The PDK used here is IHP SG13G2 with a modified .lib file: the timing, capacitance and power values were changed, while the .lef, .gds and wire RC files are unchanged. All results below are for the modified .lib, and differ from what the original PDK gives.

File: config.mk
export PLATFORM = ihp-sg13g2
export DESIGN_NAME = cpu_sequencer
export DESIGN_NICKNAME = d
export VERILOG_FILES = /design/src/rtl/cpu_sequencer.sv
export SDC_FILE = /design/constraint.sdc
export NUM_CORES = 1
export LEC_CHECK = 0
export ABC_AREA = 1
export BUFFER_PORTS_ARGS = -buffer_cell sg13g2_buf_4
export CAP_MARGIN = 20
export CORE_ASPECT_RATIO = 0.9
export CORE_UTILIZATION = 30
export DETAILED_ROUTE_END_ITERATION = 10
export LIB_FILES = /design/modified/sg13g2_stdcell_typ_1p20V_25C.lib
export PLACE_DENSITY = 0.52
export SLEW_MARGIN = 20
export SYNTH_ARGS = -nofsm -noshare
export SYNTH_HDL_FRONTEND = slang
export SYNTH_SLANG_ARGS = --single-unit
File: constraint.sdc
create_clock -name clk -period 2.61 [get_ports clk]
set_clock_uncertainty 0.2 [all_clocks]
set_input_delay 0.6525 -clock clk [delete_from_list [all_inputs] [get_ports clk]]
set_output_delay 0.6525 -clock clk [all_outputs]
set_load 0.05 [all_outputs]
File: src/rtl/cpu_sequencer.sv
// cpu_sequencer: FSM state register and run control for the 8-bit CPU.
// Holds the architectural state fed to control_unit, applies run / single-step
// control at instruction boundaries, latches halt and fault conditions, and
// counts retired instructions.
// Optional build macro: CPU_SEQ_CYCLE_COUNT_EN builds a saturating counter of
// clocks spent running; without it cycle_count is tied to zero.
module cpu_sequencer #(
    parameter int CNT_W = 16
) (
    input  logic             clk,
    input  logic             reset,
    input  logic             run,
    input  logic             step_req,
    input  logic [2:0]       next_state,
    input  logic             halt,
    output logic [2:0]       state,
    output logic             running,
    output logic             halted,
    output logic             fault,
    output logic             step_ack,
    output logic [CNT_W-1:0] instr_count,
    output logic [CNT_W-1:0] cycle_count
);

    typedef enum logic [2:0] {
        FETCH      = 3'b000,
        DECODE     = 3'b001,
        EXECUTE    = 3'b010,
        MEMORY     = 3'b011,
        WRITEBACK  = 3'b100,
        HALT_STATE = 3'b101,
        IDLE       = 3'b110,
        ILLEGAL    = 3'b111
    } state_t;

    localparam logic [CNT_W-1:0] CNT_MAX = {CNT_W{1'b1}};

    state_t           state_q, state_d;
    logic             halted_q, halted_d;
    logic             fault_q, fault_d;
    logic             ack_q, ack_d;
    logic             step_mode_q, step_mode_d;
    logic             count_inc;
    logic [CNT_W-1:0] instr_q;

    // State and run-control registers
    always_ff @(posedge clk or negedge reset) begin
        if (!reset) begin
            state_q     <= IDLE;
            halted_q    <= 1'b0;
            fault_q     <= 1'b0;
            ack_q       <= 1'b0;
            step_mode_q <= 1'b0;
        end else begin
            state_q     <= state_d;
            halted_q    <= halted_d;
            fault_q     <= fault_d;
            ack_q       <= ack_d;
            step_mode_q <= step_mode_d;
        end
    end

    // Next-state, sticky flags, step handshake and retire detection
    always_comb begin
        state_d     = state_q;
        halted_d    = halted_q;
        fault_d     = fault_q;
        step_mode_d = step_mode_q;
        count_inc   = 1'b0;
        // The ack drops one edge after the requester releases step_req.
        ack_d       = ack_q && step_req;

        unique case (state_q)
            IDLE: begin
                if (run) begin
                    state_d     = FETCH;
                    step_mode_d = 1'b0;
                end else if (step_req && !ack_q) begin
                    state_d     = FETCH;
                    step_mode_d = 1'b1;
                end
            end
            FETCH, DECODE, EXECUTE, MEMORY, WRITEBACK: begin
                if (halt || next_state == HALT_STATE) begin
                    // A HALT instruction retires, so it is counted.
                    state_d   = HALT_STATE;
                    halted_d  = 1'b1;
                    count_inc = 1'b1;
                end else if (next_state == IDLE || next_state == ILLEGAL) begin
                    state_d  = HALT_STATE;
                    halted_d = 1'b1;
                    fault_d  = 1'b1;
                end else if (next_state == FETCH && state_q != FETCH) begin
                    // Retire edge: the only point where run/step stop takes effect.
                    count_inc = 1'b1;
                    if (step_mode_q || !run) begin
                        state_d = IDLE;
                        if (step_mode_q) ack_d = 1'b1;
                    end else begin
                        state_d = FETCH;
                    end
                end else begin
                    state_d = state_t'(next_state);
                end
            end
            HALT_STATE: begin
                state_d = HALT_STATE;
            end
            default: begin
                // Unreachable encoding; park in HALT_STATE and flag it.
                state_d  = HALT_STATE;
                halted_d = 1'b1;
                fault_d  = 1'b1;
            end
        endcase
    end

    // Saturating retired-instruction counter
    always_ff @(posedge clk or negedge reset) begin
        if (!reset)
            instr_q <= '0;
        else if (count_inc && instr_q != CNT_MAX)
            instr_q <= instr_q + 1'b1;
    end

    assign state       = state_q;
    assign running     = (state_q <= WRITEBACK);
    assign halted      = halted_q;
    assign fault       = fault_q;
    assign step_ack    = ack_q;
    assign instr_count = instr_q;

`ifdef CPU_SEQ_CYCLE_COUNT_EN
    logic [CNT_W-1:0] cycle_q;

    // Saturating count of edges taken while in FETCH..WRITEBACK
    always_ff @(posedge clk or negedge reset) begin
        if (!reset)
            cycle_q <= '0;
        else if (running && cycle_q != CNT_MAX)
            cycle_q <= cycle_q + 1'b1;
    end

    assign cycle_count = cycle_q;
`else
    assign cycle_count = '0;
`endif

endmodule

File: ihp-sg13g2_excerpts/config.mk
# Some lines of ihp-sg13g2/config.mk
# The design's config.mk overrides what is set with ?=.
export DONT_USE_CELLS += \
sg13g2_lgcp_1 \
sg13g2_sighold \
sg13g2_slgcp_1 \
sg13g2_dfrbp_2
export IO_PLACER_V ?= Metal2
export IO_PLACER_H ?= Metal3
export MIN_ROUTING_LAYER    ?= Metal2
export MAX_ROUTING_LAYER    ?= Metal5
File: ihp-sg13g2_excerpts/tech.lef
# Some lines of ihp-sg13g2/lef/sg13g2_tech.lef
LAYER Metal2
  TYPE ROUTING ;
  DIRECTION VERTICAL ;
  PITCH 0.48 ;
  WIDTH 0.20 ;
END Metal2
LAYER Metal3
  TYPE ROUTING ;
  DIRECTION HORIZONTAL ;
  PITCH 0.42 ;
  WIDTH 0.20 ;
END Metal3
LAYER Metal4
  TYPE ROUTING ;
  DIRECTION VERTICAL ;
  PITCH 0.48 ;
  WIDTH 0.20 ;
END Metal4
LAYER Metal5
  TYPE ROUTING ;
  DIRECTION HORIZONTAL ;
  PITCH 0.42 ;
  WIDTH 0.20 ;
END Metal5
# Some lines of ihp-sg13g2/lef/sg13g2_stdcell.lef
SITE CoreSite
  CLASS CORE ;
  SIZE 0.48 BY 3.78 ;
END CoreSite
File: ihp-sg13g2_excerpts/setRC.tcl
# Some lines of ihp-sg13g2/setRC.tcl
# Resistance in kohm and capacitance in pF, per um of wire. Final timing uses extracted values instead.
set_layer_rc -layer Metal2 -resistance 2.53519E-03 -capacitance 1.69121E-04
set_layer_rc -layer Metal3 -resistance 1.54329E-03 -capacitance 1.82832E-04
set_layer_rc -layer Metal4 -resistance 6.31424E-04 -capacitance 1.66454E-04
set_layer_rc -layer Metal5 -resistance 6.84051E-04 -capacitance 8.57431E-05
set_wire_rc -signal -resistance 2.07259E-03 -capacitance 1.73072E-04
set_wire_rc -clock -resistance 2.48603E-03 -capacitance 1.44812E-04
File: ihp-sg13g2_excerpts/modified/cells.lib
/* modified .lib: these are not the original PDK's values */
/* Excerpt of the modified library that the flow read. Cells: for some kinds of gate, the type with
   the most instances after synthesis (run 1). Some cells of the worst setup path after layout (run
   1) are included. Delay tables are given for some arcs of that path, cut to the rows and columns
   near its slews and loads. The other tables are samples, cut to their first index points. Other
   cells, attributes and tables are omitted. */
/* /design/modified/sg13g2_stdcell_typ_1p20V_25C.lib (modified) */
library (sg13g2_stdcell_typ_1p20V_25C) {
  delay_model : table_lookup;
  capacitive_load_unit (1,pf);
  leakage_power_unit : "1pW";
  time_unit : "1ns";
  voltage_unit : "1V";
  nom_voltage : 1.2;
  power_lut_template (POWER_7x7ds1) {
    variable_1 : input_transition_time;
    variable_2 : total_output_net_capacitance;
  }
  lu_table_template (TIMING_DELAY_7x7ds1) {
    variable_1 : input_net_transition;
    variable_2 : total_output_net_capacitance;
  }
  power_lut_template (passive_POWER_7x1ds1) {
    variable_1 : input_transition_time;
  }
  cell (sg13g2_a21oi_1) {
    area : 9.072;
    cell_leakage_power : 122.49;
    pin (Y) {
      direction : "output";
      function : "!((A1*A2)+B1)";
      timing () {
        related_pin : "A1";
        timing_sense : negative_unate;
        timing_type : combinational;
        cell_rise (TIMING_DELAY_7x7ds1) {
          index_1 ("0.0186, 0.0966, 0.174");
          index_2 ("0.001, 0.0234, 0.039");
          values ( \
            "0.0567613, 0.216231, 0.325171", \
            "0.0879038, 0.255506, 0.364959", \
            "0.104951, 0.288527, 0.399373" \
          );
        }
      }
    }
    pin (A1) {
      direction : "input";
      capacitance : 0.00313448;
    }
    pin (A2) {
      direction : "input";
      capacitance : 0.00317147;
    }
    pin (B1) {
      direction : "input";
      capacitance : 0.00299342;
    }
  }
  cell (sg13g2_and2_1) {
    area : 9.072;
    cell_leakage_power : 161.004;
    pin (X) {
      direction : "output";
      function : "(A*B)";
      timing () {
        related_pin : "A";
        timing_sense : positive_unate;
        timing_type : combinational;
        cell_rise (TIMING_DELAY_7x7ds1) {
          index_1 ("0.0186, 0.0966");
          index_2 ("0.001, 0.0234");
          values ( \
            "0.0822089, 0.167502", \
            "0.122124, 0.208624" \
          );
        }
      }
    }
    pin (A) {
      direction : "input";
      capacitance : 0.00246628;
    }
    pin (B) {
      direction : "input";
      capacitance : 0.00246004;
    }
  }
  cell (sg13g2_buf_1) {
    area : 7.2576;
    cell_leakage_power : 105.904;
    pin (X) {
      direction : "output";
      function : "A";
      timing () {
        related_pin : "A";
        timing_sense : positive_unate;
        timing_type : combinational;
        cell_fall (TIMING_DELAY_7x7ds1) {
          index_1 ("0.0186, 0.0966, 0.174, 0.3294");
          index_2 ("0.0234, 0.039");
          values ( \
            "0.133785, 0.17704", \
            "0.176249, 0.219585", \
            "0.202695, 0.246167", \
            "0.24129, 0.284644" \
          );
        }
      }
    }
    pin (A) {
      direction : "input";
      capacitance : 0.002535;
    }
  }
  cell (sg13g2_dfrbpq_1) {
    area : 48.9888;
    cell_leakage_power : 837.246;
    pin (Q) {
      direction : "output";
      function : "IQ";
      timing () {
        related_pin : "CLK";
        timing_sense : non_unate;
        timing_type : rising_edge;
        cell_rise (TIMING_DELAY_7x7ds1) {
          index_1 ("0.0186, 0.0966, 0.174");
          index_2 ("0.0234, 0.039");
          values ( \
            "0.290238, 0.346982", \
            "0.34021, 0.397106", \
            "0.373677, 0.430559" \
          );
        }
      }
    }
    pin (CLK) {
      direction : "input";
      capacitance : 0.00271429;
      internal_power () {
        rise_power (passive_POWER_7x1ds1) {
          index_1 ("0.0186, 0.0966");
          values ( \
            "0.0129248, 0.0124728" \
          );
        }
      }
    }
    pin (D) {
      direction : "input";
      capacitance : 0.00139123;
    }
    pin (RESET_B) {
      direction : "input";
      capacitance : 0.00498493;
    }
    ff (IQ,IQN) {
      clear : "RESET_B'";
      clocked_on : "CLK";
      next_state : "D";
    }
  }
  cell (sg13g2_inv_1) {
    area : 5.4432;
    cell_leakage_power : 92.6147;
    pin (Y) {
      direction : "output";
      function : "!(A)";
      timing () {
        related_pin : "A";
        timing_sense : negative_unate;
        timing_type : combinational;
        cell_rise (TIMING_DELAY_7x7ds1) {
          index_1 ("0.0186, 0.0966, 0.174");
          index_2 ("0.001, 0.0234");
          values ( \
            "0.0228268, 0.0942356", \
            "0.0442151, 0.141391", \
            "0.0548998, 0.178743" \
          );
        }
      }
      internal_power () {
        related_pin : "A";
        rise_power (POWER_7x7ds1) {
          index_1 ("0.0186, 0.0966");
          index_2 ("0.001, 0.0234, 0.039");
          values ( \
            "0.00126025, 0.0016206, 0.00161564", \
            "0.00125987, 0.00142001, 0.00148363" \
          );
        }
      }
    }
    pin (A) {
      direction : "input";
      capacitance : 0.00255203;
    }
  }
  cell (sg13g2_nand2_2) {
    area : 10.8864;
    cell_leakage_power : 223.227;
    pin (Y) {
      direction : "output";
      function : "!(A*B)";
      timing () {
        related_pin : "B";
        timing_sense : negative_unate;
        timing_type : combinational;
        cell_fall (TIMING_DELAY_7x7ds1) {
          index_1 ("0.0186, 0.0966, 0.174");
          index_2 ("0.001, 0.0468");
          values ( \
            "0.0459495, 0.182463", \
            "0.078577, 0.23311", \
            "0.096895, 0.276333" \
          );
        }
      }
      internal_power () {
        related_pin : "B";
        rise_power (POWER_7x7ds1) {
          index_1 ("0.0186, 0.0966");
          index_2 ("0.001, 0.0468");
          values ( \
            "0.00376085, 0.00408593", \
            "0.00348641, 0.00381826" \
          );
        }
      }
    }
    pin (A) {
      direction : "input";
      capacitance : 0.00570345;
    }
    pin (B) {
      direction : "input";
      capacitance : 0.00582739;
    }
  }
  cell (sg13g2_nand3_1) {
    area : 9.072;
    pin (Y) {
      direction : "output";
      function : "!(A*B*C)";
      timing () {
        related_pin : "A";
        timing_sense : negative_unate;
        timing_type : combinational;
        cell_rise (TIMING_DELAY_7x7ds1) {
          index_1 ("0.0966, 0.174");
          index_2 ("0.001, 0.0234, 0.039");
          values ( \
            "0.0675331, 0.181344, 0.242486", \
            "0.0836282, 0.228137, 0.296324" \
          );
        }
        cell_fall (TIMING_DELAY_7x7ds1) {
          index_1 ("0.174, 0.3294");
          index_2 ("0.001, 0.0234");
          values ( \
            "0.117317, 0.345691", \
            "0.14816, 0.426354" \
          );
        }
      }
    }
    pin (A) {
      direction : "input";
      capacitance : 0.00293737;
    }
    pin (B) {
      direction : "input";
      capacitance : 0.00306968;
    }
    pin (C) {
      direction : "input";
      capacitance : 0.00303875;
    }
  }
  cell (sg13g2_nor3_1) {
    area : 9.072;
    cell_leakage_power : 109.347;
    pin (Y) {
      direction : "output";
      function : "!(A+B+C)";
      timing () {
        related_pin : "A";
        timing_sense : negative_unate;
        timing_type : combinational;
        cell_rise (TIMING_DELAY_7x7ds1) {
          index_1 ("0.0186, 0.0966, 0.174");
          index_2 ("0.001, 0.0234");
          values ( \
            "0.104403, 0.374819", \
            "0.139182, 0.412058", \
            "0.160305, 0.441569" \
          );
        }
      }
    }
    pin (A) {
      direction : "input";
      capacitance : 0.00385405;
    }
    pin (B) {
      direction : "input";
      capacitance : 0.00386849;
    }
    pin (C) {
      direction : "input";
      capacitance : 0.00371041;
    }
  }
  cell (sg13g2_o21ai_1) {
    area : 9.072;
    cell_leakage_power : 122.841;
    pin (Y) {
      direction : "output";
      function : "!((A1+A2)*B1)";
      timing () {
        related_pin : "A1";
        timing_sense : negative_unate;
        timing_type : combinational;
        cell_rise (TIMING_DELAY_7x7ds1) {
          index_1 ("0.0186, 0.0966, 0.174");
          index_2 ("0.001, 0.0234");
          values ( \
            "0.0735256, 0.24599", \
            "0.104883, 0.281635", \
            "0.125272, 0.312142" \
          );
        }
      }
    }
    pin (A1) {
      direction : "input";
      capacitance : 0.00370871;
    }
    pin (A2) {
      direction : "input";
      capacitance : 0.00367466;
    }
    pin (B1) {
      direction : "input";
      capacitance : 0.00353059;
    }
  }
  cell (sg13g2_or4_1) {
    area : 14.5152;
    cell_leakage_power : 129.073;
    pin (X) {
      direction : "output";
      function : "(A+B+C+D)";
      timing () {
        related_pin : "D";
        timing_sense : positive_unate;
        timing_type : combinational;
        cell_fall (TIMING_DELAY_7x7ds1) {
          index_1 ("0.0186, 0.0966, 0.174, 0.3294");
          index_2 ("0.001, 0.0234, 0.039, 0.0648");
          values ( \
            "0.12946, 0.209244, 0.247788, 0.304581", \
            "0.15325, 0.23336, 0.271555, 0.328825", \
            "0.175304, 0.255781, 0.294256, 0.351647", \
            "0.210466, 0.292389, 0.331128, 0.389074" \
          );
        }
      }
    }
    pin (A) {
      direction : "input";
      capacitance : 0.00253609;
    }
    pin (B) {
      direction : "input";
      capacitance : 0.00244721;
    }
    pin (C) {
      direction : "input";
      capacitance : 0.0024151;
    }
    pin (D) {
      direction : "input";
      capacitance : 0.00233464;
    }
  }
  cell (sg13g2_tielo) {
    area : 7.2576;
    cell_leakage_power : 62.4758;
    pin (L_LO) {
      direction : "output";
      function : "0";
    }
  }
  cell (sg13g2_xnor2_1) {
    area : 14.5152;
    cell_leakage_power : 239.563;
    pin (Y) {
      direction : "output";
      function : "!(A^B)";
      timing () {
        related_pin : "A";
        timing_sense : non_unate;
        timing_type : combinational;
        cell_rise (TIMING_DELAY_7x7ds1) {
          index_1 ("0.0186, 0.0966, 0.174");
          index_2 ("0.001, 0.0234, 0.039");
          values ( \
            "0.070171, 0.240475, 0.356488", \
            "0.1057, 0.281972, 0.398454", \
            "0.127771, 0.317813, 0.435301" \
          );
        }
      }
    }
    pin (A) {
      direction : "input";
      capacitance : 0.00590288;
    }
    pin (B) {
      direction : "input";
      capacitance : 0.00534273;
    }
  }
}
# results with the modified .lib
# [Word-level counts from Yosys, hierarchy flattened]
# Index checks and enable logic that the tools add are counted.
[op_classes] addsub=1 magnitude_cmp=1 n_eq_ne=14 muxes=24 bitwise_logic=1 reduce_logical=18
[op_table] operator="$eq A3 B3 Y1 const B" n=6
[op_table] operator="$mux W3" n=6
[op_table] operator="$add A16 B1 Y16 const B" n=1
[op_table] operator="$ne A16 B16 Y1 const B" n=1
[op_table] operator="$mux W1" n=15
[op_table] operator="$eq A3 B2 Y1 const B" n=2
[op_table] operator="$logic_not A3 Y1" n=2
[op_table] operator="$ne A3 B3 Y1 const B" n=2
[op_table] operator="$pmux W3 S2" n=1
[op_table] operator="$reduce_or A5 Y1" n=1
[op_table] operator="$logic_and A1 B1 Y1" n=4
[op_table] operator="$ne A2 B2 Y1 const B" n=2
[op_table] operator="$pmux W1 S2" n=2
[op_table] operator="$reduce_and A2 Y1" n=2
[op_table] operator="$eq A3 B1 Y1 const B" n=1
[op_table] operator="$le A3 B3 Y1 const B" n=1
[op_table] operator="$logic_or A1 B1 Y1" n=3
[op_table] operator="$reduce_and A3 Y1" n=1
[op_table] operator="$reduce_bool A3 Y1" n=1
[op_table] operator="$logic_not A1 Y1" n=2
[op_table] operator="$reduce_bool A2 Y1" n=1
[op_table] operator="$reduce_or A2 Y1" n=1
[op_table] operator="$not A1 Y1" n=1
[totals] register_bits=23 inputBits=8 output_inout_bits=39 wordCells=65

# [Logic depth before layout (Yosys ltp)]
# Gate-level depths: netlist (run 1).
[logic_depth] ltp_word=7 ltp_mapped=11 depth_no_buf=11

# [Worst setup path after synthesis (run 1)]
# Ideal clock, no wire load.
[synth_timing] path_kind="reg-to-reg" start="register instr_q[0] (netlist: instr_count[0])" end="register instr_q[12] (netlist: instr_count[12])" setup_time_ps=164 t_arrival_ps=1870 required_ps=2246 setup_slack_ps=376 path_stages_with_launch=10 n_path_buf=1 period_less_slack_ps=2234 cell_sequence="dfrbpq_1 nand2_2 or4_1 or4_1 or4_1 or4_1 o21ai_1 buf_8 nand2_2 nand2_2"
[synth_via] elab_chain_cells=2 elab_cells_between_ends=3 classes_between="add/sub (1); eq/ne (1); reduce/logical (1)"
[synth_rtl] element="start: declaration" line="44" text="logic [CNT_W-1:0] instr_q;"
[synth_rtl] element="start signal: assignment" line="123" text="instr_q <= instr_q + 1'b1;"
[synth_rtl] element="branches (longest 2 deep; another with $add A16 B1 Y16)"
# Several ways; the timed one is not identified.
# A chain may end at the register's enable or synchronous reset.

# [Worst setup path in the final report (run 1)]
[layout_timing] start="register instr_q[0] (netlist: instr_count[0])" end="register instr_q[7] (netlist: instr_count[7])"
# Same word-level chain as after synthesis.

# [Cells and area after synthesis (run 1), for the excerpt's cell types]
[synth_cell_usage] lib_cell="inv_1" n=32 area_um2=174.2
[synth_cell_usage] lib_cell="dfrbpq_1" n=23 area_um2=1126.7
[synth_cell_usage] lib_cell="nand2_2" n=21 area_um2=228.6
[synth_cell_usage] lib_cell="nand3_1" n=19 area_um2=172.4
[synth_cell_usage] lib_cell="buf_1" n=17 area_um2=123.4
[synth_cell_usage] lib_cell="o21ai_1" n=15 area_um2=136.1
[synth_cell_usage] lib_cell="or4_1" n=8 area_um2=116.1
[synth_cell_usage] lib_cell="xnor2_1" n=8 area_um2=116.1
[synth_cell_usage] lib_cell="a21oi_1" n=3 area_um2=27.2
[synth_cell_usage] lib_cell="and2_1" n=3 area_um2=27.2
[synth_cell_usage] lib_cell="nor3_1" n=2 area_um2=18.1
[synth_cell_usage] lib_cell="tielo" n=1 area_um2=7.3
[synth_cell_usage] lib_cell="types not in the excerpt (12)" n=27 area_um2=252.2
[synth_cell_usage] lib_cell="total" n=179 area_um2=2525.6

# [Slew, load and delay along the final worst setup path (run 1)]
# Loads are pin plus wire capacitance. Wire resistance can move a delay away from a plain table lookup.
[layout_path_start] path_kind="reg-to-reg" launch_clock_arrival_ns=0.2437
[layout_arcs] lib_cell="dfrbpq_1" pins="CLK to Q" edges="rise to rise" wire_delay_in_ns=0.0000 in_slew_ns=0.0561 load_pF=0.0370 cell_delay_ns=0.3635 out_arrival_ns=0.6072
[layout_arcs] lib_cell="nand3_1" pins="A to Y" edges="rise to fall" wire_delay_in_ns=0.0003 in_slew_ns=0.2032 load_pF=0.0144 cell_delay_ns=0.2656 out_arrival_ns=0.8731
[layout_arcs] lib_cell="or4_1" pins="D to X" edges="fall to fall" wire_delay_in_ns=0.0001 in_slew_ns=0.2264 load_pF=0.0158 cell_delay_ns=0.2407 out_arrival_ns=1.1139
[layout_arcs] lib_cell="or4_1" pins="D to X" edges="fall to fall" wire_delay_in_ns=0.0002 in_slew_ns=0.0792 load_pF=0.0156 cell_delay_ns=0.1999 out_arrival_ns=1.3140
[layout_arcs] lib_cell="or4_1" pins="D to X" edges="fall to fall" wire_delay_in_ns=0.0002 in_slew_ns=0.0764 load_pF=0.0142 cell_delay_ns=0.1941 out_arrival_ns=1.5082
[layout_arcs] lib_cell="or4_1" pins="D to X" edges="fall to fall" wire_delay_in_ns=0.0002 in_slew_ns=0.0717 load_pF=0.0290 cell_delay_ns=0.2391 out_arrival_ns=1.7475
[layout_arcs] lib_cell="buf_1" pins="A to X" edges="fall to fall" wire_delay_in_ns=0.0004 in_slew_ns=0.1107 load_pF=0.0370 cell_delay_ns=0.2183 out_arrival_ns=1.9662
[layout_arcs] lib_cell="nand3_1" pins="A to Y" edges="fall to rise" wire_delay_in_ns=0.0006 in_slew_ns=0.1489 load_pF=0.0074 cell_delay_ns=0.1165 out_arrival_ns=2.0833
[layout_arcs] lib_cell="nand2_2" pins="B to Y" edges="rise to fall" wire_delay_in_ns=0.0001 in_slew_ns=0.0898 load_pF=0.0018 cell_delay_ns=0.0785 out_arrival_ns=2.1619
[layout_path_end] t_arrival_ns=2.1619 required_ns=2.5061 setup_slack_ns=0.3442

# results with the modified .lib
==> results of run 1 <==
final timing paths:
path	from	endpoint	slack (ns)	cells after the start
hold / removal	halted$_DFFE_PN0P_	halted$_DFFE_PN0P_	0.19	1
hold reg to reg	halted$_DFFE_PN0P_	halted$_DFFE_PN0P_	0.19	1
min in group asynchronous	reset	instr_count[4]$_DFFE_PN0P_	0.46	1
setup reg to reg	instr_count[0]$_DFFE_PN0P_	instr_count[7]$_DFFE_PN0P_	0.34	8
setup / recovery	instr_count[0]$_DFFE_PN0P_	instr_count[7]$_DFFE_PN0P_	0.34	8
max in group asynchronous	reset	step_mode_q$_DFFE_PN0P_	1.35	2
cell usage in the layout (no fill, tap or decap), drive strengths merged, types with 2 or more instances in the layout:
master,Yosys,final
a21oi,3,3
and2,3,3
buf,20,44
dfrbpq,23,23
inv,33,33
nand2,35,35
nand3,19,19
nand4,3,3
nor3,2,2
o21ai,15,15
or4,8,8
tielo,1,16
xnor2,8,8
flip-flops by register name, summed over array words and instances, names as in the netlist:
register,flops
instr_count,16
state,3
fault,1
halted,1
step_ack,1
step_mode_q,1
worst reg2reg max path, stage by stage, from the launching register on:
cell      delay, ns
dfrbpq_1       0.36
nand3_1        0.27
or4_1          0.24
or4_1          0.20
or4_1          0.19
or4_1          0.24
buf_1          0.22
nand3_1        0.12
nand2_2        0.08
routing by layer:
metal	global-route usage (%)	vias up
Metal1	-	638
Metal2	9.787	483
Metal3	6.629	12
Metal4	0	0
Metal5	0	-
layout make-up:
class,instances,share of cell area [%]
Sequential cell,23,37.05
Clock buffer,6,2.685
Timing Repair Buffer,38,16.29
Multi-Input combinational cell,102,34.19
Inverter,33,5.967
Tie cell,16,3.819
per-stage QoR:
step	utilization, %	hold WS (ns)
6_report	38.09	0.1891
5_1_grt	38.09	0.2207
4_1_cts	38.09	0.1922
3_5_place_dp	37.07	0.1701
3_3_place_gp	37.07	0.1751
2_1_floorplan	-	0.1760
kinds of logic after synthesis:
logic type	synth area share, %
simple gates	28.59
flops	44.61
buf+inv	13.94
xor+xnor	5.172
other cells	0.2874
compound gates	7.398
power groups by stage:
stage               Combinational [mW]  Clock, mW  Sequential, mW
floorplan                       0.0359          0           0.581
global placement                0.0670          0           0.569
detailed placement              0.0673          0           0.569
CTS                             0.0671      0.162           0.560
global route                    0.0718      0.174           0.560
finish                          0.0674      0.154           0.561
==> flow_metrics.tcl, run 1 <==
set metrics [dict create \
    drv_cap 0 \
    cp_cell_sequence "nand3_1 > or4_1 > or4_1 > or4_1 > or4_1 > buf_1 > nand3_1 > nand2_2" \
    netlist_area_sq_mm 0.002526 \
    cts_made_buffers 5 \
    fin_ws_ns 0.3442 \
    required_ns 2.51 \
    synth_most_common_cell "inv_1" \
    portBuffers 30 \
    grt_max_degree 9 \
    cts_sinks 23 \
    leakage_nw 354.6 \
    ff_latch_area_sq_mm 0.001127 \
    taps 0 \
    dpl_worst_slack_ns 0.2450 \
    die_area_sq_mm 0.01608 \
    ant_nets 0 \
    cp_max_fo 8 \
    finalSetupViolCount 0 \
    final.fill_count 528 \
    clock_latency_ns 0.24 \
    via_count 1133 \
    min_period_over_period_pct 86.81 \
    cts_tree "done" \
    p_switching_mw 0.1280 \
    finalPower_mw 0.7823 \
    slew_headroom_pct 88.38 \
    vias_per_cell 5.197 \
    metal4WireLength_um 28 \
    critical_path.endpoint_type "flip-flop" \
    critPathMostFrequentCell "or4_1" \
    gp_congestion 0.4888 \
    clockPowerShare_pct 19.7 \
    grt_pass1_vias 1154 \
    metal2Wirelength_um 2332 \
    hold_viol_final 0 \
    finalSetupTns_ns 0 \
    yosys_warnings 1 \
    seq_area_frac_synth_pct 44.61 \
    ys_ff_latch 23 \
    drtIter0Drc 48 \
    critPathLaunchType "flip-flop" \
    yosys-top-cells-area "dfrbpq_1, nand2_2, inv_1" \
    core.rowCount 22 \
    internal-power_mw 0.6540 \
    synth_area_leader_cell "dfrbpq_1" \
    h-tree-depth 2 \
    final_area_sq_mm 0.003041 \
    io_pins 47 \
    vdd_drop_max_v 0.001733 \
    cts-root-buf "buf_4" \
    yosys.area.top_type_share_pct 44.61 \
    finalMaxSlewViolations 0 \
    wl_per_cell_um 20.49 \
    min_period_ns 2.266 \
    final_nets 227 \
    clk_transition_reported_paths_ns 0.06 \
    rsz0062_at_grt "false" \
    grt_overflow 0 \
    synth_cell_types 24 \
    syn_inst 179 \
    syn_to_final_growth_pct 20.40 \
    comb_power_share_pct 8.6 \
    wl_metal3_um 2107 \
    syn-mean-instance-area_sq_um 14.11 \
    routed.top_layer "Metal4" \
    fmax_mhz 441.3 \
    multi_input_area_sq_mm 0.001040 \
    drc 0 \
    synthFlopType "dfrbpq_1" \
    switching_share_pct 16.36 \
    fp.dieW_um 131.7 \
    synthTopCellsByCount "inv_1, dfrbpq_1, nand2_2" \
    antenna_found_initial 0 \
    tightest_slew_ns 0.2913 \
    core_area_sq_mm 0.007983 \
    gr-usage-all-layers_pct 3.988 \
    die_h_um 122.0 \
    status "finished, final reports clean" \
    cts_buffer_depth 2 \
    dp_hpwl_um 3686 \
    diodes 0 \
    cpMaxStageDelayCell "dfrbpq_1" \
    finalNonFillerCells 218 \
    p_per_area_mw_per_mm2 257.3 \
    postCtsSetupRepairBufs 0 \
    drt-total-wl_um 4467 \
    critical-path-top-delay-family "simple AND/OR/NAND/NOR gates" \
    ctsResizeCount 0 \
    worstSetupPathType "reg2reg" \
    pwr-share-seq_pct 71.6 \
    ctsHoldBuffers 0 \
    path_buf_inv 1 \
    drive_above_1_share_pct 27.06 \
    cp.arrival_ns 2.16 \
    first_pass_iters 4 \
    drv_fanout 0 \
    hold_path.class "reg2reg" \
    grt_pass1_wl_um 7077 \
    critPathMaxStageDelay_ns 0.36 \
    placedCellCount 212 \
    post_dp_cell_area_sq_mm 0.002959 \
    start_util_pct 31.64 \
]
Power figures use the tool's default switching activity.
==> run 2: changes to the inputs <==
- ABC_AREA: 1 -> default
- CAP_MARGIN: 20 -> default
- PLACE_DENSITY: 0.52 -> 0.53
# results with the modified .lib
==> run 2 against run 1 <==
  * Die area down 12%
  * Clock power barely moved
  * Critical endpoint is now instr_count[5]$_DFFE_PN0P_
  * Largest cell class unchanged
  * Critical path depth shrank 1
  * Largest power group unchanged
==> flow_metrics.tcl, run 2 <==
set metrics [dict create \
    ctsHoldBuffers 0 \
    largest_reg_flops 16 \
    switching_share_pct 17.24 \
    cts_tree "done" \
    ys_ff_latch 23 \
    drive_above_1_share_pct 25.61 \
    critical_path.endpoint_type "flip-flop" \
    critPathLaunchType "input pin" \
    drc 0 \
    cp.arrival_ns 2.12 \
    core.rowCount 20 \
    diodes 0 \
    path_buf_inv 2 \
    min_period_over_period_pct 85.83 \
    final_cell_mix "buf_4, dfrbpq_1, tielo" \
    grt_pass1_vias 992 \
    tightest_slew_ns 0.4123 \
    slew_headroom_pct 83.56 \
    finalSetupViolCount 0 \
    min_period_ns 2.240 \
    clk_transition_reported_paths_ns 0.05 \
    cts_made_buffers 5 \
    cts_buffer_depth 2 \
    worstSetupPathType "in2reg" \
    critPathMostFrequentCell "nor3_2" \
    pwr-share-seq_pct 71.0 \
    required_ns 2.49 \
    fp.dieW_um 123.7 \
    first_pass_iters 4 \
    wl_per_cell_um 24.34 \
    vias_per_cell 5.445 \
    cts-root-buf "buf_4" \
    finalSetupTns_ns 0 \
    io_pins 47 \
    synth_cell_types 26 \
    finalPower_mw 0.7911 \
    gp_congestion 0.5089 \
    yosys-top-cells-area "dfrbpq_1, xnor2_1, buf_1" \
    drtIter0Drc 43 \
    seq_area_frac_synth_pct 53.03 \
    p_per_area_mw_per_mm2 297.0 \
    finalMaxSlewViolations 0 \
    ctsResizeCount 0 \
    critPathMaxStageDelay_ns 0.41 \
    antenna_found_initial 0 \
    critical-path-top-delay-family "simple AND/OR/NAND/NOR gates" \
    dp_hpwl_um 3317 \
    final_nets 173 \
    syn_inst 125 \
    final_common_cell "buf_4" \
    grt_overflow 0 \
    hold_viol_final 0 \
    start_util_pct 31.82 \
    h-tree-depth 2 \
    synth_most_common_cell "dfrbpq_1" \
    status "finished, final reports clean" \
    gr-usage-all-layers_pct 4.188 \
    syn_to_final_growth_pct 25.36 \
    hold_path.class "reg2reg" \
    drv_cap 0 \
    die_area_sq_mm 0.01421 \
    cpMaxStageDelayCell "nor3_2" \
    synth_area_leader_cell "dfrbpq_1" \
    via_count 893 \
    cp_max_fo 8 \
    vdd_drop_max_v 0.002455 \
    drv_fanout 0 \
    netlist_area_sq_mm 0.002125 \
    fmax_mhz 446.4 \
    p_switching_mw 0.1364 \
    internal-power_mw 0.6544 \
    comb_power_share_pct 9.4 \
    grt_pass1_wl_um 6372 \
    synthTopCellsByCount "dfrbpq_1, buf_1, xnor2_1" \
    portBuffers 30 \
    clockPowerShare_pct 19.6 \
    fin_util_pct 39.89 \
    fin_ws_ns 0.3699 \
    rsz0062_at_grt "false" \
    cp_cell_sequence "buf_4 > nor3_2 > a221oi_1 > nor3_2 > buf_1 > nand3_1 > xnor2_1" \
    cts_sinks 23 \
    syn-mean-instance-area_sq_um 17.00 \
    clock_latency_ns 0.25 \
    postCtsSetupRepairBufs 0 \
    synthFlopType "dfrbpq_1" \
    drt-total-wl_um 3991 \
    dpl_worst_slack_ns 0.1383 \
    yosys_warnings 1 \
    ant_nets 0 \
    yosys.area.top_type_share_pct 53.03 \
    die_h_um 114.8 \
    leakage_nw 291.8 \
    grt_max_degree 9 \
    core_area_sq_mm 0.006677 \
    taps 0 \
]
-- run 2: cell count changes after synthesis, sizes merged, moves of 3 or more --
cell	previous run	this run
buf	20	16
inv	33	11
nand2	35	10
nand3	19	7
nand4	3	7
nor2	1	4
nor3	2	7
nor4	0	3
o21ai	15	3
or4	8	0
xnor2	8	13
-- run 2: worst paths after layout --
| path | startpoint | endpoint | slack, ns | cells after the start |
|---|---|---|---|---|
| max | next_state[1] | instr_count[5]$_DFFE_PN0P_ | 0.37 | 7 |
| min | halted$_DFFE_PN0P_ | halted$_DFFE_PN0P_ | 0.17 | 2 |
| max reg2reg | state[2]$_DFFE_PN1P_ | instr_count[5]$_DFFE_PN0P_ | 0.52 | 6 |
| min reg2reg | halted$_DFFE_PN0P_ | halted$_DFFE_PN0P_ | 0.17 | 2 |
| max in group asynchronous | reset | instr_count[5]$_DFFE_PN0P_ | 1.35 | 2 |
| min in group asynchronous | reset | instr_count[8]$_DFFE_PN0P_ | 0.48 | 1 |
-- run 2: cell type report --
cell class              instances  area, sq um
fillers                       425         4013
flip-flops and latches         23         1127
multi-input cells              74        814.7
repair buffers                 34        464.5
tie cells                      16        116.1
clock buffers                   6        81.65
inverters                      11        59.88
-- run 2: kinds of logic (layout without fill, tap and decap cells) --
logic type                count (synthesis)  after routing  synth area share, %
and+or+nand+nor                          49             49                23.06
buffers and inverters                    27             51                8.284
DFF                                      23             23                53.03
xor gates and xnor gates                 14             14                9.565
AOI/OAI and AO/OA                        10             10                4.864
other                                     1             16               0.3416
muxes                                     1              1               0.8540
-- run 2: through the flow --
| step | instance area [sq um] | cells | hold slack, ns |
|---|---|---|---|
| finish | 2664 | 164 | 0.1707 |
| global placement | 2582 | 158 | 0.1576 |
| global route | 2664 | 164 | 0.2006 |
| detailed placement | 2582 | 158 | 0.1562 |
| CTS | 2664 | 164 | 0.1783 |
| floorplan | 2234 | 140 | 0.1557 |
-- run 2: per-layer routing --
| layer | vias to the layer above | wire, um | global-route usage, % |
|---|---|---|---|
| Metal1 | 487 | - | - |
| Metal2 | 400 | 2089 | 10.93 |
| Metal3 | 6 | 1886 | 6.529 |
| Metal4 | 0 | 15 | 0 |
| Metal5 | - | 0 | 0 |
-- run 2: tightest hold or removal path, stage by stage, from the launching register on --
cell and delay, ns:
dfrbpq_1 0.24, inv_1 0.04, o21ai_1 0.04
-- run 2: power groups by stage --
stage | Sequential [mW] | Combinational, mW | Clock [mW]
after floorplan | 0.584 | 0.0365 | 0
after global placement | 0.570 | 0.0732 | 0
after detailed placement | 0.570 | 0.0738 | 0
after CTS | 0.561 | 0.0739 | 0.161
after global routing | 0.562 | 0.0789 | 0.177
final | 0.562 | 0.0742 | 0.155
==> run 3: changes to the inputs <==
- CORE_MARGIN: default -> 24
- clock period: 2.61 -> 2.3 ns (I/O delays scaled with it)
# results with the modified .lib
==> run 3 against run 2 <==
  * Die area rose by 23%
  * Core utilization rose by 0.43 points
  * Power rose by 14%
  * Flip-flop and latch count did not move
  * Critical endpoint is now running
  * Via count rose by 4.4%
  * Sequential power rose by 13%
  * Largest cell class unchanged
  * Final area rose by 1.1%
==> flow_metrics.tcl, run 3 (same netlist as run 2, synthesis figures left out) <==
set metrics [dict create \
    fmax_mhz 482.2 \
    min_period_ns 2.074 \
    cp_max_fo 6 \
    cpMaxStageDelayCell "nor2_1" \
    ff_latch_area_sq_mm 0.001127 \
    diodes 0 \
    rsz0062_at_grt "false" \
    ant_nets 0 \
    rrSetupSlack_ns 0.31 \
    cts_tree "done" \
    r2r-end "instr_count[14]$_DFFE_PN0P_" \
    slew_headroom_pct 84.85 \
    multi_input_area_sq_um 814.7 \
    antenna_found_initial 0 \
    core.rowCount 20 \
    vias_per_cell 5.548 \
    finalSetupTns_ns 0 \
    wl_per_cell_um 25.85 \
    first_pass_iters 4 \
    drt-total-wl_um 4342 \
    switching_share_pct 17.24 \
    finalPower_mw 0.8998 \
    whs_endpoint "halted$_DFFE_PN0P_" \
    final_cell_mix "buf_4, dfrbpq_1, tielo" \
    postCtsSetupRepairBufs 0 \
    final_common_cell "buf_4" \
    fp.dieW_um 136.7 \
    critPathLaunchType "flip-flop" \
    finalNonFillerCells 168 \
    hold_path.class "reg2reg" \
    whs_path_depth 2 \
    h-tree-depth 2 \
    ctsResizeCount 0 \
    worstSetupPathType "reg2out" \
    gr-usage-all-layers_pct 3.518 \
    critPathMaxStageDelay_ns 0.34 \
    hold_viol_final 0 \
    drv_fanout 0 \
    io_pins 47 \
    comb_power_share_pct 10.1 \
    r2r_start "instr_count[7]$_DFFE_PN0P_" \
    drive_above_1_share_pct 25.00 \
    syn_to_final_growth_pct 26.73 \
    final_area_sq_mm 0.002693 \
    vdd_drop_max_v 0.001756 \
    pwr-share-seq_pct 70.4 \
    gp_congestion 0.5345 \
    portBuffers 30 \
    cts-root-buf "buf_4" \
    min_period_over_period_pct 90.16 \
    post_dp_cell_area_sq_mm 0.002611 \
    grt_max_degree 9 \
    internal-power_mw 0.7444 \
    start_util_pct 31.82 \
    ctsHoldBuffers 0 \
    cts_sinks 23 \
    rr_worst_depth 5 \
    final_nets 177 \
    critical_path.endpoint_type "output port" \
    die_h_um 127.8 \
    placedCellCount 162 \
    cts_buffer_depth 2 \
    finalMaxSlewViolations 0 \
    leakage_nw 286.7 \
    dp_hpwl_um 3630 \
    drtIter0Drc 27 \
    cts_made_buffers 5 \
    status "finished, final reports clean" \
    p_per_area_mw_per_mm2 334.2 \
    tightest_slew_ns 0.3799 \
    clockPowerShare_pct 19.4 \
    fin_util_pct 40.33 \
    via_count 932 \
    cp_cell_sequence "nor2b_1 > nor2_1 > inv_1 > buf_4" \
    cp.arrival_ns 1.30 \
    p_switching_mw 0.1551 \
    finalSetupViolCount 0 \
    grt_overflow 0 \
    grt_pass1_vias 986 \
    grt_pass1_wl_um 6566 \
    die_area_sq_mm 0.01748 \
    required_ns 1.52 \
    core_area_sq_mm 0.006677 \
    drv_cap 0 \
    taps 0 \
    clk_transition_reported_paths_ns 0.05 \
    final.fill_count 433 \
    largest_reg_flops 16 \
    drc 0 \
    hp-start "halted$_DFFE_PN0P_" \
    clock_latency_ns 0.25 \
]
## run 3: worst max path at each step
stage	from	endpoint	slack, ns
floorplan	next_state[1]	instr_count[9]$_DFFE_PN0P_	0.21
global placement	next_state[1]	instr_count[12]$_DFFE_PN0P_	0.12
detailed placement	next_state[1]	instr_count[12]$_DFFE_PN0P_	0.13
CTS	state[1]$_DFFE_PN1P_	running	0.21
global route	state[1]$_DFFE_PN1P_	running	0.08
finish	state[1]$_DFFE_PN1P_	running	0.23
## run 3: final cells by class
cell class              instances  area share (%)
multi-input cells              74           30.26
flip-flops and latches         23           41.85
tie cells                      16           4.313
inverters                      11           2.224
clock buffers                   6           3.032
repair buffers                 38           18.33
## run 3: per-layer routing
| metal | global-route usage [%] | share of wire, % | vias to the layer above | wire [um] |
|---|---|---|---|---|
| Metal1 | - | - | 498 | - |
| Metal2 | 8.569 | 52 | 416 | 2242 |
| Metal3 | 5.802 | 47 | 18 | 2041 |
| Metal4 | 0 | 1.4 | 0 | 59 |
| Metal5 | 0 | 0 | - | 0 |
## run 3: power groups by stage
stage                     Combinational, mW  Clock, mW  Sequential (mW)
after floorplan                      0.0414          0            0.662
after global placement               0.0893          0            0.643
after detailed placement             0.0902          0            0.643
after CTS                            0.0905      0.179            0.633
after global routing                 0.0968      0.192            0.634
final                                0.0913      0.175            0.634
## run 3: through the flow
step | hold slack (ns) | worst slack, ns
detailed placement | 0.1554 | 0.1296
finish | 0.1692 | 0.2263
global placement | 0.1560 | 0.1248
CTS | 0.1776 | 0.2082
global route | 0.2138 | 0.08275
floorplan | 0.1557 | 0.2135
## run 3: worst max-delay path: cells and delay by family (launching register included)
| kind | cells | cell delay (ns) |
|---|---|---|
| buffers and inverters | 2 | 0.26 |
| flip-flops | 1 | 0.30 |
| AND/OR/NAND/NOR | 2 | 0.50 |
